==> src/rtl/rjsc5_pkg.sv <==
// Shared types and widths for the rjsc5 writeback (retire) stage.
package rjsc5_pkg;

    localparam int unsigned REG_W  = 5;
    localparam int unsigned HALF_W = 16;
    localparam int unsigned WORD_W = 32;

    typedef struct packed {
        logic              wen;
        logic [REG_W-1:0]  rd;
        logic [WORD_W-1:0] data;
    } wb_entry_t;

    typedef enum logic [1:0] {
        WB_IDLE,
        WB_LO,
        WB_HI
    } wb_state_t;

endpackage

==> src/rtl/rjsc5_wb_fifo.sv <==
// Result queue for writeback: circular buffer with a per-slot valid bit,
// exposing the head plus a per-slot (wen, rd) view for the pending mask.
module rjsc5_wb_fifo
    import rjsc5_pkg::*;
#(
    parameter int unsigned DEPTH = 2
) (
    input  logic                        clk,
    input  logic                        reset,
    input  logic                        push_i,
    input  wb_entry_t                   push_entry_i,
    input  logic                        pop_i,
    output wb_entry_t                   head_o,
    output logic                        full_o,
    output logic                        empty_o,
    output logic [DEPTH-1:0]            valid_o,
    output logic [DEPTH-1:0]            wen_o,
    output logic [DEPTH-1:0][REG_W-1:0] rd_o
);

    localparam int unsigned PTR_W = $clog2(DEPTH);

    wb_entry_t [DEPTH-1:0] mem_q;
    logic      [DEPTH-1:0] valid_q;
    logic      [PTR_W-1:0] wr_ptr_q;
    logic      [PTR_W-1:0] rd_ptr_q;

    // Callers never push when full nor pop when empty, so the two slots differ.
    always_ff @(posedge clk or posedge reset) begin
        if (reset) begin
            mem_q    <= '0;
            valid_q  <= '0;
            wr_ptr_q <= '0;
            rd_ptr_q <= '0;
        end else begin
            if (push_i) begin
                mem_q[wr_ptr_q]   <= push_entry_i;
                valid_q[wr_ptr_q] <= 1'b1;
                wr_ptr_q          <= wr_ptr_q + PTR_W'(1);
            end
            if (pop_i) begin
                valid_q[rd_ptr_q] <= 1'b0;
                rd_ptr_q          <= rd_ptr_q + PTR_W'(1);
            end
        end
    end

    // Power-of-two ring: the write slot is occupied only when every slot is.
    assign head_o  = mem_q[rd_ptr_q];
    assign full_o  = valid_q[wr_ptr_q];
    assign empty_o = !valid_q[rd_ptr_q];
    assign valid_o = valid_q;

    always_comb begin
        wen_o = '0;
        rd_o  = '0;
        for (int i = 0; i < int'(DEPTH); i++) begin
            wen_o[i] = valid_q[i] && mem_q[i].wen;
            rd_o[i]  = mem_q[i].rd;
        end
    end

endmodule

==> src/rtl/rjsc5_writeback.sv <==
// rjsc5 retire stage: queues 32-bit results and writes each one to the
// half-width register file as a low-half then high-half strobe.
module rjsc5_writeback
    import rjsc5_pkg::*;
#(
    parameter int unsigned DEPTH = 2
) (
    input  logic              clk,
    input  logic              reset,
    input  logic              ex_valid,
    output logic              ex_ready,
    input  logic              ex_wen,
    input  logic [REG_W-1:0]  ex_rd,
    input  logic [WORD_W-1:0] ex_result,
    output logic              rw_clken,
    output logic              rw_half,
    output logic [REG_W-1:0]  rw_rd,
    output logic [HALF_W-1:0] rw_result,
    output logic              rw_retire,
    output logic [WORD_W-1:0] rw_pending
);

    wb_state_t                   state_q, state_d;
    wb_entry_t                   head;
    wb_entry_t                   push_entry;
    logic                        full;
    logic                        empty;
    logic                        push;
    logic                        pop;
    logic                        more_queued;
    logic [DEPTH-1:0]            valid;
    logic [DEPTH-1:0]            slot_wen;
    logic [DEPTH-1:0][REG_W-1:0] slot_rd;

    assign ex_ready = !full;
    assign push     = ex_valid && !full;

    // x0 is hardwired zero, so such results retire as skips.
    assign push_entry = '{wen: ex_wen && (ex_rd != '0), rd: ex_rd, data: ex_result};

    // Clears the lowest set bit: nonzero means an entry sits behind the head.
    assign more_queued = |(valid & (valid - DEPTH'(1)));

    rjsc5_wb_fifo #(
        .DEPTH (DEPTH)
    ) u_fifo (
        .clk          (clk),
        .reset        (reset),
        .push_i       (push),
        .push_entry_i (push_entry),
        .pop_i        (pop),
        .head_o       (head),
        .full_o       (full),
        .empty_o      (empty),
        .valid_o      (valid),
        .wen_o        (slot_wen),
        .rd_o         (slot_rd)
    );

    always_ff @(posedge clk or posedge reset) begin
        if (reset) begin
            state_q <= WB_IDLE;
        end else begin
            state_q <= state_d;
        end
    end

    always_comb begin
        state_d   = state_q;
        pop       = 1'b0;
        rw_clken  = 1'b0;
        rw_half   = 1'b0;
        rw_rd     = '0;
        rw_result = '0;
        rw_retire = 1'b0;
        unique case (state_q)
            WB_IDLE: begin
                if (push) begin
                    state_d = WB_LO;
                end
            end
            WB_LO: begin
                if (head.wen) begin
                    rw_clken  = 1'b1;
                    rw_rd     = head.rd;
                    rw_result = head.data[HALF_W-1:0];
                    state_d   = WB_HI;
                end else begin
                    rw_retire = 1'b1;
                    pop       = !empty;
                end
            end
            WB_HI: begin
                rw_clken  = 1'b1;
                rw_half   = 1'b1;
                rw_rd     = head.rd;
                rw_result = head.data[WORD_W-1:HALF_W];
                rw_retire = 1'b1;
                pop       = 1'b1;
            end
            default: state_d = WB_IDLE;
        endcase
        if (pop) begin
            state_d = (more_queued || push) ? WB_LO : WB_IDLE;
        end
    end

    always_comb begin
        rw_pending = '0;
        for (int i = 0; i < int'(DEPTH); i++) begin
            if (slot_wen[i]) begin
                rw_pending[slot_rd[i]] = 1'b1;
            end
        end
    end

endmodule

==> config.mk <==
export PLATFORM = asap7
export DESIGN_NAME = rjsc5_writeback
export DESIGN_NICKNAME = d
export VERILOG_FILES = /design/src/rtl/rjsc5_pkg.sv /design/src/rtl/rjsc5_wb_fifo.sv /design/src/rtl/rjsc5_writeback.sv
export SDC_FILE = /design/constraint.sdc
export NUM_CORES = 1
export LEC_CHECK = 0
export BUFFER_PORTS_ARGS = -buffer_cell BUFx4_ASAP7_75t_R
export CAP_MARGIN = 10
export CORE_MARGIN = 1
export CORE_UTILIZATION = 57
export CORNER = BC
export DETAILED_ROUTE_END_ITERATION = 10
export GPL_ROUTABILITY_DRIVEN = 1
export PLACE_DENSITY = 0.82
export SYNTH_ARGS = -nofsm -noshare
export SYNTH_HDL_FRONTEND = slang
export SYNTH_SLANG_ARGS = --single-unit
==> constraint.sdc <==
# times in ps, capacitances in fF
create_clock -name clk -period 185 [get_ports clk]
set_input_delay 27.75 -clock clk [delete_from_list [all_inputs] [get_ports clk]]
set_output_delay 27.75 -clock clk [all_outputs]
set_load 0.5 [all_outputs]
Word level (Yosys, flattened, before mapping). Index checks and enable logic that the tools add are counted.

Memory bits (writable): 0. Latch bits: 0. Memory bits (read-only): 0. Memories kept: 0. Word-level logic and storage cells: 82. Output and inout bits: 57. Bits of input ports: 41. Register bits: 82.

Muxes and demuxes: 37. Magnitude comparators: 8. Shifts and indexed selects: 0. Add/sub/neg operators: 3. Bitwise gates (word level): 5. Reductions and logical operators: 14. Equality and inequality tests: 5. Multipliers: 0. Div/mod/pow operators: 0.

Operator list (number): $mux 38 (3); $bwmux 76 (1); $mux 32 (2); $demux 38 s1 (1); $or 32x32->32 (1); $pmux 16 s2 (1); $mux 16 (1); $mux 1 (13); $lt 5x6->1 const B (2); $demux 1 s5 (2); $ge 5x1->1 const B (2); $mux 2 (5); $pmux 5 s2 (1); $logic_and 1x1->1 (8); $ne 3x3->1 const B (2); $pmux 1 s2 (3); $pmux 2 s3 (1); $mux 5 (1); $reduce_bool 5->1 (1); $and 2x2->2 (2); $lt 1x2->1 const B (2); $reduce_and 3->1 (1); $add 1x1->1 const B (2); $demux 1 s1 (2); other kinds (11) (12).

Logic depth before layout (Yosys ltp). Gate-level depths: netlist of the first run.

Depth in word-level cells: 8. Gate-level depth with buffers: 6. Depth with buffers taken out: 5.

Modules after synthesis. A second synthesis of the first run with hierarchy kept.

Cells, all modules: 525. Area, all modules: 72.798 um2.

By module, submodules not included: rjsc5_wb_fifo (seq. area each 30.326 um2, area each 60.099 um2, instances 1, cells each 410); rjsc5_writeback (seq. area each 0.758 um2, area each 12.699 um2, instances 1, cells each 115).

Least setup slack after synthesis of the first run. No wires, ideal clock.

Path kind: reg-to-output. Start point: register u_fifo.rd_ptr_q. End point: output rw_rd[0]. Data arrival time: 143.4 ps. Slack: 13.8 ps. Data required time: 157.2 ps. Stages on the path, launching flop included: 6. Buffers on the path: 2. Cell sequence: DFFASRHQNx1 -> BUFx4f -> INVx2 -> BUFx2 -> NAND2x1 -> OA211x2.

Cells in the longest elaborated chain, start to end: 4.

Ends and longest elaborated chain: start: declaration (line rjsc5_wb_fifo.sv:26) `logic [PTR_W-1:0] rd_ptr_q;`; start signal: assignment (line rjsc5_wb_fifo.sv:43) `rd_ptr_q <= rd_ptr_q + PTR_W'(1);`; $mux 38 (implied by the code) (*) (2 in a row) (line rjsc5_wb_fifo.sv:49) `assign head_o = mem_q[rd_ptr_q];`; $mux 5 (line rjsc5_writeback.sv:83) `if (head.wen) begin`; $pmux 5 s2 (*) (line rjsc5_writeback.sv:76) `unique case (state_q)`; end: declaration (line rjsc5_writeback.sv:17) `output logic [REG_W-1:0] rw_rd,`.

Mark *: on every way between the ends. The rest lies on a longest branch, timed or not. The select of a mux whose other input is x is not followed.

Final worst setup path of the first run.
Start point: register u_fifo.rd_ptr_q. End point: output rw_result[1].

Cells in the longest elaborated chain, start to end: 4.

Ends and longest elaborated chain: $mux 38 (implied by the code) (*) (2 in a row) (line rjsc5_wb_fifo.sv:49); $mux 16 (line rjsc5_writeback.sv:83); $pmux 16 s2 (*) (line rjsc5_writeback.sv:76); end: declaration (line rjsc5_writeback.sv:18) `output logic [HALF_W-1:0] rw_result,`.

Marks and branches as above.

==> results of run 1 <==
## worst max-delay path, stage by stage, from the launching register on
cell and delay, ps:
DFFASRHQNx1 54, BUFx3 21, BUFx6f 18, BUFx12f 16, NAND2x1 7, AO33x2 30, BUFx6f 12
## what timing repair did
item / 4_1_cts / 5_1_grt
setup buffers: 10 / 6
endpoints found under the hold margin: 82 / 0
resized for setup: 130 / 50
pin swaps: 51 / 36
gates cloned: 1 / 3
setup endpoints to repair: 56 / 57
hold buffers: 38 / 0
## how the worst max path moves through the flow
stage / to / startpoint
floorplan: state_q[0] / reset
global placement: rw_result[0] / u_fifo.rd_ptr_q
detailed placement: rw_result[14] / u_fifo.rd_ptr_q
CTS: rw_result[14] / u_fifo.rd_ptr_q
global route: rw_result[12] / u_fifo.rd_ptr_q
finish: rw_result[1] / u_fifo.rd_ptr_q
## synth_stat cells
| library cell | n |
|---|---|
| BUFx4f | 1 |
| NAND3x2 | 1 |
| XNOR2x2 | 1 |
| INVx2 | 3 |
| OA211x2 | 6 |
| BUFx3 | 13 |
| OR3x1 | 2 |
| NOR2x1 | 3 |
| DFFASRHQNx1 | 82 |
| AND2x2 | 3 |
| INVx1 | 15 |
| BUFx6f | 2 |
| AO22x1 | 32 |
| AND2x4 | 1 |
| BUFx2 | 14 |
| OA22x2 | 1 |
| AND3x1 | 21 |
| BUFx12f | 2 |
| AOI211x1 | 2 |
| OA31x2 | 2 |
| OAI21x1 | 2 |
| TIEHIx1 | 1 |
| OR4x1 | 1 |
| AO21x1 | 3 |
| NAND2x1 | 149 |
| OR2x2 | 3 |
| AO33x2 | 16 |
| AND4x1 | 2 |
| OA21x2 | 78 |
## area by class of cell
type | instances | area share [%]
well taps | 80 | 2.43
multi-input cells | 330 | 36.5
clock buffers | 12 | 1.63
flip-flops and latches | 82 | 32.4
repair buffers | 189 | 22.0
inverters | 18 | 0.912
tie cells | 82 | 3.74
clock inverters | 4 | 0.395
## sequential cells by signal (all words and copies together), names as in the netlist
| signal | count |
|---|---|
| state_q | 2 |
| u_fifo.rd_o | 10 |
| u_fifo.mem_q | 66 |
| u_fifo.wr_ptr_q | 1 |
| u_fifo.valid_o | 2 |
| u_fifo.rd_ptr_q | 1 |
## kinds of logic (layout without fill, tap and decap cells)
logic type | after synthesis | in the layout | share of synthesized area, %
buffers and inverters | 50 | 223 | 5.73
xor gates and xnor gates | 1 | 1 | 0.234
and+or+nand+nor | 186 | 187 | 24.2
AOI/OAI and AO/OA | 142 | 142 | 24.3
DFF | 82 | 82 | 45.4
other | 1 | 82 | 0.0639
## where the power goes
| part | switching, µW | total [µW] | internal (µW) | leakage [µW] |
|---|---|---|---|---|
| Combinational | 1180 | 2730 | 1550 | 0.0470 |
| Sequential | 313 | 1480 | 1170 | 0.0101 |
| Clock | 247 | 476 | 229 | 0.00159 |
| Total | 1740 | 4690 | 2940 | 0.0587 |
## metrics by stage
step           setup TNS, ps  power (µW)  worst slack (ps)  instances
6_report               -2142        4690             -53.6        797
5_1_grt                -2450        4810             -57.8        797
4_1_cts                -2005        4430             -52.1        788
3_5_place_dp           -13.7        3720             -1.47        723
3_3_place_gp               0        3690            0.0834        723
2_1_floorplan              0        3150              8.74        543
## per-layer routing
layer | GRT usage [%] | vias up | wire length [µm]
M7 | 0 | - | 0
M6 | 0 | 0 | 0
M5 | 2.94 | 0 | 54
M4 | 3.11 | 60 | 215
M3 | 25.7 | 473 | 902
M2 | 27.3 | 3091 | 549
M1 | - | 2020 | -
==> flow_summary_export.csv, run 1 <==
group,metric,value,unit
timing,rsz0062_at_grt,"true",
drt,via_per_inst,7.08,
worst_setup_path,arrival,211,ps
finish,design_area,95.9,µm²
synthesis,synth_top_area_share,45.4,%
worst_setup_path,end_kind,"primary output",
finish,num-fill-cells,492,
finish,drive_gt1_share,51.9,%
clock_network,clockBufferDepth,2,
synthesis,yosys_register_bits,82,
timing,finalCriticalPeriod,239,ps
die,initial_core_util,58.1,%
finish,num_antenna_cells,0,
clock_network,clock_latency,47,ps
timing,setup_ws,-53.6,ps
place,numPortBuffers,97,
worst_setup_path,worst_r2r_endpoint,"u_fifo.rd_ptr_q",
power_and_ir_drop,p_leak,0.0587,µW
clock_network,cts_tree,"built",
drt,wl_per_cell,2.16,µm
die,die_y,13.0,µm
timing,fin_crit_sh,129,%
die,placementRows,40,
place,hpwl,1180,µm
drt,ant_nets,0,
clock_network,cts_buffers,9,
worst_setup_path,critical_path_class,"reg2out",
global_route,track_usage,12.1,%
place,post_dp_cell_area,84.7,µm²
drt,drc,0,
die,die_w,13.0,µm
timing,maxSlewHeadroom,77.9,%
clock_network,htreeDepth,3,
clock_network,clk_pin_slew_worst_paths,20,ps
finish,syn_to_final_growth,40.2,%
synthesis,ys_seq_area_share,45.4,%
hold_path,hp-class,"in2async",
drt,via_count,5644,
synthesis,ys.warnings.count,1,
finish,layout_common_cells,"NAND2x1, DFFASRHQNx1, TIEHIx1, OA21x2, BUFx6f",
worst_setup_path,cp_max_fo,6,
clock_network,clock-sinks,82,
global_route,grt_pass1_wl,2590,µm
finish,seqCellArea,31.1,µm²
power_and_ir_drop,ir_worst_vdd,23.2,mV
die,io_pins,98,
drt,drtIter0Drc,187,
worst_setup_path,rr_startpoint,"u_fifo.rd_ptr_q",
synthesis,synth.largest_area_cell,"DFFASRHQNx1",
timing,worst_pin_slew,70.7,ps
synthesis,synth_cells,462,
worst_setup_path,reg2reg_depth,6,
drt,wl,1720,µm
status,violations,"negative setup slack",
timing,finalSetupViolCount,58,
global_route,grt_pass1_vias,5060,
timing,hold_viol_final,0,
timing,drv_slew,0,
die,die-area,168,µm²
synthesis,synth.cell_area,68.4,µm²
power_and_ir_drop,p_per_area,48800,mW/mm²
worst_setup_path,cp.required,157,ps
synthesis,netlist-cell-type-count,29,
finish,multi_input_area,35.0,µm²
job,cap_violations,0,
worst_setup_path,reg2reg_slack,-1,ps
synthesis,postSynthAreaPerCell,0.148,µm²
synthesis,synthTopCellsByArea,"DFFASRHQNx1, NAND2x1, OA21x2, AO22x1, AO33x2",
clock_network,cts_root_buf,"BUFx4",
timing,holdWs,1.40,ps
status,outcome,"finished, violations left",
finish,finalNetCount,753,
finish,final_common_cell,"NAND2x1",
global_route,grt_overflow,0,
timing,skew,3.01,ps
worst_setup_path,cp-start-kind,"register",
place,gp_congestion,0.559,
die,core,118,µm²
global_route,grt_start_max_net_pins,45,
finish,fin_util,81.4,%
timing,fmaxAchievable,4190,MHz
drt,firstDrtPassIters,4,
No activity file was read; power rests on OpenSTA's default activity.
==> run 2: changes to the inputs <==
- CORE_ASPECT_RATIO: default -> 1.5
- CORE_UTILIZATION: 57 -> 51
- CTS_CLUSTER_DIAMETER: default -> 25
- PLACE_DENSITY: 0.82 -> 0.78
- clock period: 185 -> 210 ps (I/O delays scaled with it)
==> flow_summary_export.csv, run 2 (synthesis results as in run 1) <==
group,metric,value,unit
timing,drv_slew,0,
timing,finalCriticalPeriod,243,ps
timing,setup_ws,-32.5,ps
status,violations,"negative setup slack",
worst_setup_path,end_kind,"primary output",
finish,drive_gt1_share,49.5,%
place,hpwl,1200,µm
clock_network,clk_pin_slew_worst_paths,20,ps
place,numPortBuffers,97,
finish,fin_util,71.4,%
timing,fmaxAchievable,4120,MHz
finish,finalNetCount,729,
worst_setup_path,worst_r2r_endpoint,"u_fifo.mem_q[69]",
clock_network,cts_tree,"built",
drt,wl_per_cell,2.18,µm
timing,fin_crit_sh,115,%
drt,via_count,5437,
timing,rsz0062_at_grt,"true",
place,gp_congestion,0.552,
global_route,grt_pass1_vias,4979,
status,outcome,"finished, violations left",
worst_setup_path,reg2reg_depth,7,
worst_setup_path,reg2reg_slack,8,ps
timing,worst_pin_slew,83.3,ps
drt,firstDrtPassIters,4,
finish,final_common_cell,"NAND2x1",
global_route,grt_start_max_net_pins,42,
die,placementRows,52,
clock_network,htreeDepth,3,
die,core,132,µm²
place,dp.cells,733,
finish,layout_common_cells,"NAND2x1, DFFASRHQNx1, TIEHIx1, OA21x2, BUFx6f",
hold_path,hp-class,"in2async",
power_and_ir_drop,ir_worst_vdd,12.9,mV
finish,top_register,"u_fifo.mem_q",
power_and_ir_drop,p_leak,0.0568,µW
timing,hold_viol_final,0,
finish,num-fill-cells,646,
die,die_y,16.2,µm
timing,skew,3.49,ps
finish,fin_cells,797,
timing,finalSetupViolCount,55,
finish,num_antenna_cells,0,
die,initial_core_util,51.9,%
job,cap_violations,0,
power_and_ir_drop,p_per_area,43400,mW/mm²
timing,maxSlewHeadroom,74.0,%
worst_setup_path,cp-start-kind,"register",
worst_setup_path,cp_max_fo,6,
die,die-area,185,µm²
global_route,grt_overflow,0,
drt,ant_nets,0,
clock_network,cts_root_buf,"BUFx4",
clock_network,clock-sinks,82,
clock_network,clock_latency,48,ps
die,io_pins,98,
drt,wl,1730,µm
finish,syn_to_final_growth,37.6,%
worst_setup_path,arrival,211,ps
worst_setup_path,critical_path_class,"reg2out",
drt,drc,0,
drt,drtIter0Drc,116,
timing,tns,-1063,ps
worst_setup_path,rr_startpoint,"u_fifo.valid_o[1]",
clock_network,cts_buffers,9,
finish,largest_register_ffs,66,
drt,via_per_inst,6.82,
global_route,track_usage,11.2,%
die,die_w,11.5,µm
clock_network,clockBufferDepth,2,
global_route,grt_pass1_wl,2650,µm
power_and_ir_drop,finalPower,4090,µW
worst_setup_path,cp.required,179,ps
-- run 2: worst max path at each step --
stage	start	endpoint	slack (ps)	cells after the start
detailed placement	u_fifo.rd_ptr_q	rw_result[3]	10	5
global route	u_fifo.rd_ptr_q	rw_rd[2]	-35	6
CTS	u_fifo.rd_ptr_q	rw_rd[2]	-28	6
global placement	u_fifo.rd_ptr_q	rw_result[14]	14	5
floorplan	reset	state_q[0]	30	1
finish	u_fifo.rd_ptr_q	rw_rd[2]	-33	6
-- run 2: critical path, stage by stage, from the launching register on --
cell and delay, ps:
DFFASRHQNx1 46, BUFx3 19, NAND2x1 8, OA21x2 20, AO21x2 26, OA211x2 30
BUFx6f 13
-- run 2: what timing repair did --
action                                 4_1_cts  5_1_grt
cloned                                       3        1
resized for setup                          145       22
hold buffers                                 0       17
endpoints found under the hold margin        0       27
pin swaps                                   66       30
setup endpoints to repair                   56       56
setup buffers                               23        4
-- run 2: cell type report --
class / instances / area (µm²) / share of cell area, %
Timing Repair Buffer: 164 / 18.6 / 19.8
Inverter: 18 / 0.889 / 0.945
Tie cell: 82 / 3.59 / 3.81
Clock inverter: 2 / 0.175 / 0.186
Multi-Input combinational cell: 331 / 34.9 / 37.0
Clock buffer: 14 / 1.91 / 2.03
Tap cell: 104 / 3.03 / 3.22
Sequential cell: 82 / 31.1 / 33.0
-- run 2: per-stage QoR --
| step | hold WS, ps | instance area (µm²) | setup WS (ps) |
|---|---|---|---|
| floorplan | 36.4 | 72.0 | 30.0 |
| global placement | 48.3 | 84.0 | 14.3 |
| detailed placement | 48.6 | 84.0 | 10.0 |
| CTS | 1.20 | 91.9 | -27.5 |
| global route | 0.194 | 94.2 | -35.4 |
| finish | 1.46 | 94.2 | -32.5 |
-- run 2: power by group --
part           switching, µW  total, µW  leakage [µW]  internal (µW)
clock network            205        441       0.00173            236
registers                265       1290        0.0101           1030
logic                   1030       2350        0.0449           1320
-- run 2: per-layer routing --
metal  vias up  routed length [µm]  GRT usage (%)
M7           -                   0              0
M6           0                   0              0
M5           0                  64           3.36
M4          58                 163           2.72
M3         357                 976           25.5
M2        3050                 531           22.5
M1        1972                   -              -
==> run 3: changes to the inputs <==
- MAX_ROUTING_LAYER: default -> M5
==> flow_summary_export.csv, run 3 (synthesis results as in run 1) <==
group,metric,value,unit
finish,fin_cells,775,
drt,top_layer_used,"M5",
timing,rsz0062_at_grt,"true",
worst_setup_path,cp.required,179,ps
power_and_ir_drop,swShare,37.2,%
power_and_ir_drop,p_clk_share,10.1,%
worst_setup_path,startpoint,"u_fifo.rd_ptr_q",
finish,design_area,91.5,µm²
place,gp_congestion,0.590,
timing,finalSetupViolCount,56,
timing,fin_crit_sh,119,%
worst_setup_path,reg2reg_depth,7,
worst_setup_path,cp_max_fo,24,
drt,via_per_inst,6.69,
finish,final_common_cell,"NAND2x1",
clock_network,clk_pin_slew_worst_paths,19,ps
drt,via_count,5186,
drt,drtIter0Drc,91,
finish,drive_gt1_share,47.7,%
timing,maxSlewHeadroom,75.8,%
die,die_w,11.5,µm
status,outcome,"finished, violations left",
global_route,track_usage,14.1,%
worst_setup_path,critical_path_class,"reg2out",
status,violations,"negative setup slack",
hold_path,holdPathStages,2,
power_and_ir_drop,seqPwrFrac,33.3,%
worst_setup_path,crit_chain,"INVx2 -> BUFx12f -> NAND2x1 -> AO33x2 -> BUFx4",
worst_setup_path,arrival,218,ps
finish,finalNetCount,707,
finish,syn_to_final_growth,33.7,%
worst_setup_path,critPathTopFamily,"flip-flops",
timing,skew,3.33,ps
drt,ant_nets,0,
die,io_pins,98,
clock_network,clock_latency,47,ps
job,cap_violations,0,
place,post_dp_cell_area,84.0,µm²
worst_setup_path,crit_buf_inv,3,
place,dp.cells,733,
timing,worst_pin_slew,77.6,ps
global_route,grt_pass1_wl,2580,µm
finish,fin_util,69.4,%
die,initial_core_util,51.9,%
die,core,132,µm²
die,die-area,185,µm²
finish,num_antenna_cells,0,
place,numPortBuffers,97,
timing,hold_viol_final,0,
worst_setup_path,end_kind,"primary output",
drt,dr_wl_m4,143,µm
die,placementRows,52,
worst_setup_path,rr_startpoint,"u_fifo.valid_o[1]",
finish,top_register,"u_fifo.mem_q",
finish,layout_common_cells,"NAND2x1, DFFASRHQNx1, TIEHIx1, OA21x2, BUFx4",
drt,drc,0,
clock_network,clockBufferDepth,2,
power_and_ir_drop,p_per_area,42500,mW/mm²
global_route,grt_start_max_net_pins,42,
clock_network,cts_root_buf,"BUFx4",
place,hpwl,1210,µm
clock_network,cts_tree,"built",
timing,finalCriticalPeriod,250,ps
power_and_ir_drop,p_leak,0.0544,µW
global_route,grt_overflow,0,
worst_setup_path,crit_cells,5,
drt,wl_per_cell,2.12,µm
clock_network,cts_buffers,9,
timing,setup_ws,-39.6,ps
power_and_ir_drop,ir_worst_vdd,13.7,mV
hold_path,min-delay-start,"ex_result[20]",
global_route,grt_pass1_vias,4955,
clock_network,clock-sinks,82,
timing,drv_slew,0,
timing,fmaxAchievable,4010,MHz
drt,m2Wirelength,517,µm
power_and_ir_drop,p_switching,1450,µW
finish,largest_register_ffs,66,
drt,wl_m3,917,µm
die,die_y,16.2,µm
drt,firstDrtPassIters,4,
clock_network,htreeDepth,3,
worst_setup_path,cp-start-kind,"register",
drt,wl,1640,µm
power_and_ir_drop,p_comb_share,56.7,%
worst_setup_path,critPathMaxStageDelay,62,ps
hold_path,hp-class,"in2reg",
power_and_ir_drop,intPower,2440,µW
worst_setup_path,crit_path_top_delay_cell,"DFFASRHQNx1",
[run 3: cell count changes in the layout (fill, tap and decap cells not counted), moves of 2 or more]
cell / change
BUFx4f: -2
BUFx4: +6
BUFx3: -9
BUFx6f: -5
BUFx2: -9
[run 3: stage by stage]
step	hold WS, ps	total power [µW]	TNS [ps]	setup WS, ps
3_3_place_gp	48.3	3180	0	14.2
3_5_place_dp	48.3	3200	0	11.3
5_1_grt	0.0799	3990	-1315	-40.5
2_1_floorplan	36.4	2780	0	30.0
4_1_cts	1.34	3840	-975	-35.3
6_report	2.79	3890	-1086	-39.6
[run 3: worst paths after layout]
path,endpoint,slack (ps)
max,rw_result[0],-40
min,u_fifo.mem_q[58],3
max reg2reg,u_fifo.mem_q[38],9
min reg2reg,u_fifo.mem_q[12],49
max in group asynchronous,u_fifo.mem_q[18],144
min in group asynchronous,u_fifo.rd_o[4],4
[run 3: repair_timing]
action | 4_1_cts | 5_1_grt
hold buffers | 0 | 7
endpoints found under the hold margin | 0 | 13
pin swaps | 61 | 27
setup buffers | 17 | 0
gates cloned | 2 | 0
setup endpoints to repair | 56 | 56
resized for setup | 129 | 19
[run 3: power groups by stage]
stage	combinational [µW]	clock [µW]	sequential [µW]
2_1_floorplan	1490	0	1290
3_3_place_gp	1850	0	1330
3_5_place_dp	1870	0	1330
4_1_cts	2160	394	1290
5_1_grt	2280	410	1310
6_report	2200	391	1290
[run 3: cell type report]
class | count | area, µm²
clock buffer | 13 | 1.57
clock inverter | 3 | 0.248
fill | 646 | 40.4
inverter | 18 | 0.860
multi-input combinational | 331 | 34.8
sequential | 82 | 31.1
tap | 104 | 3.03
tie | 82 | 3.59
timing repair buffer | 142 | 16.3
[run 3: per-layer routing]
layer,up-vias,GRT usage (%)
M3,349,24.5
M2,2851,21.9
M6,0,-
M7,-,-
M5,0,3.52
M4,58,2.29
M1,1928,-
[run 3: worst register-to-register path, stage delays in order, from the launching register on]
cell	delay [ps]
DFFASRHQNx1	49
BUFx3	17
INVx2	6
BUFx3	16
OR3x2	31
BUFx6f	25
NAND2x1	27
OA21x2	17
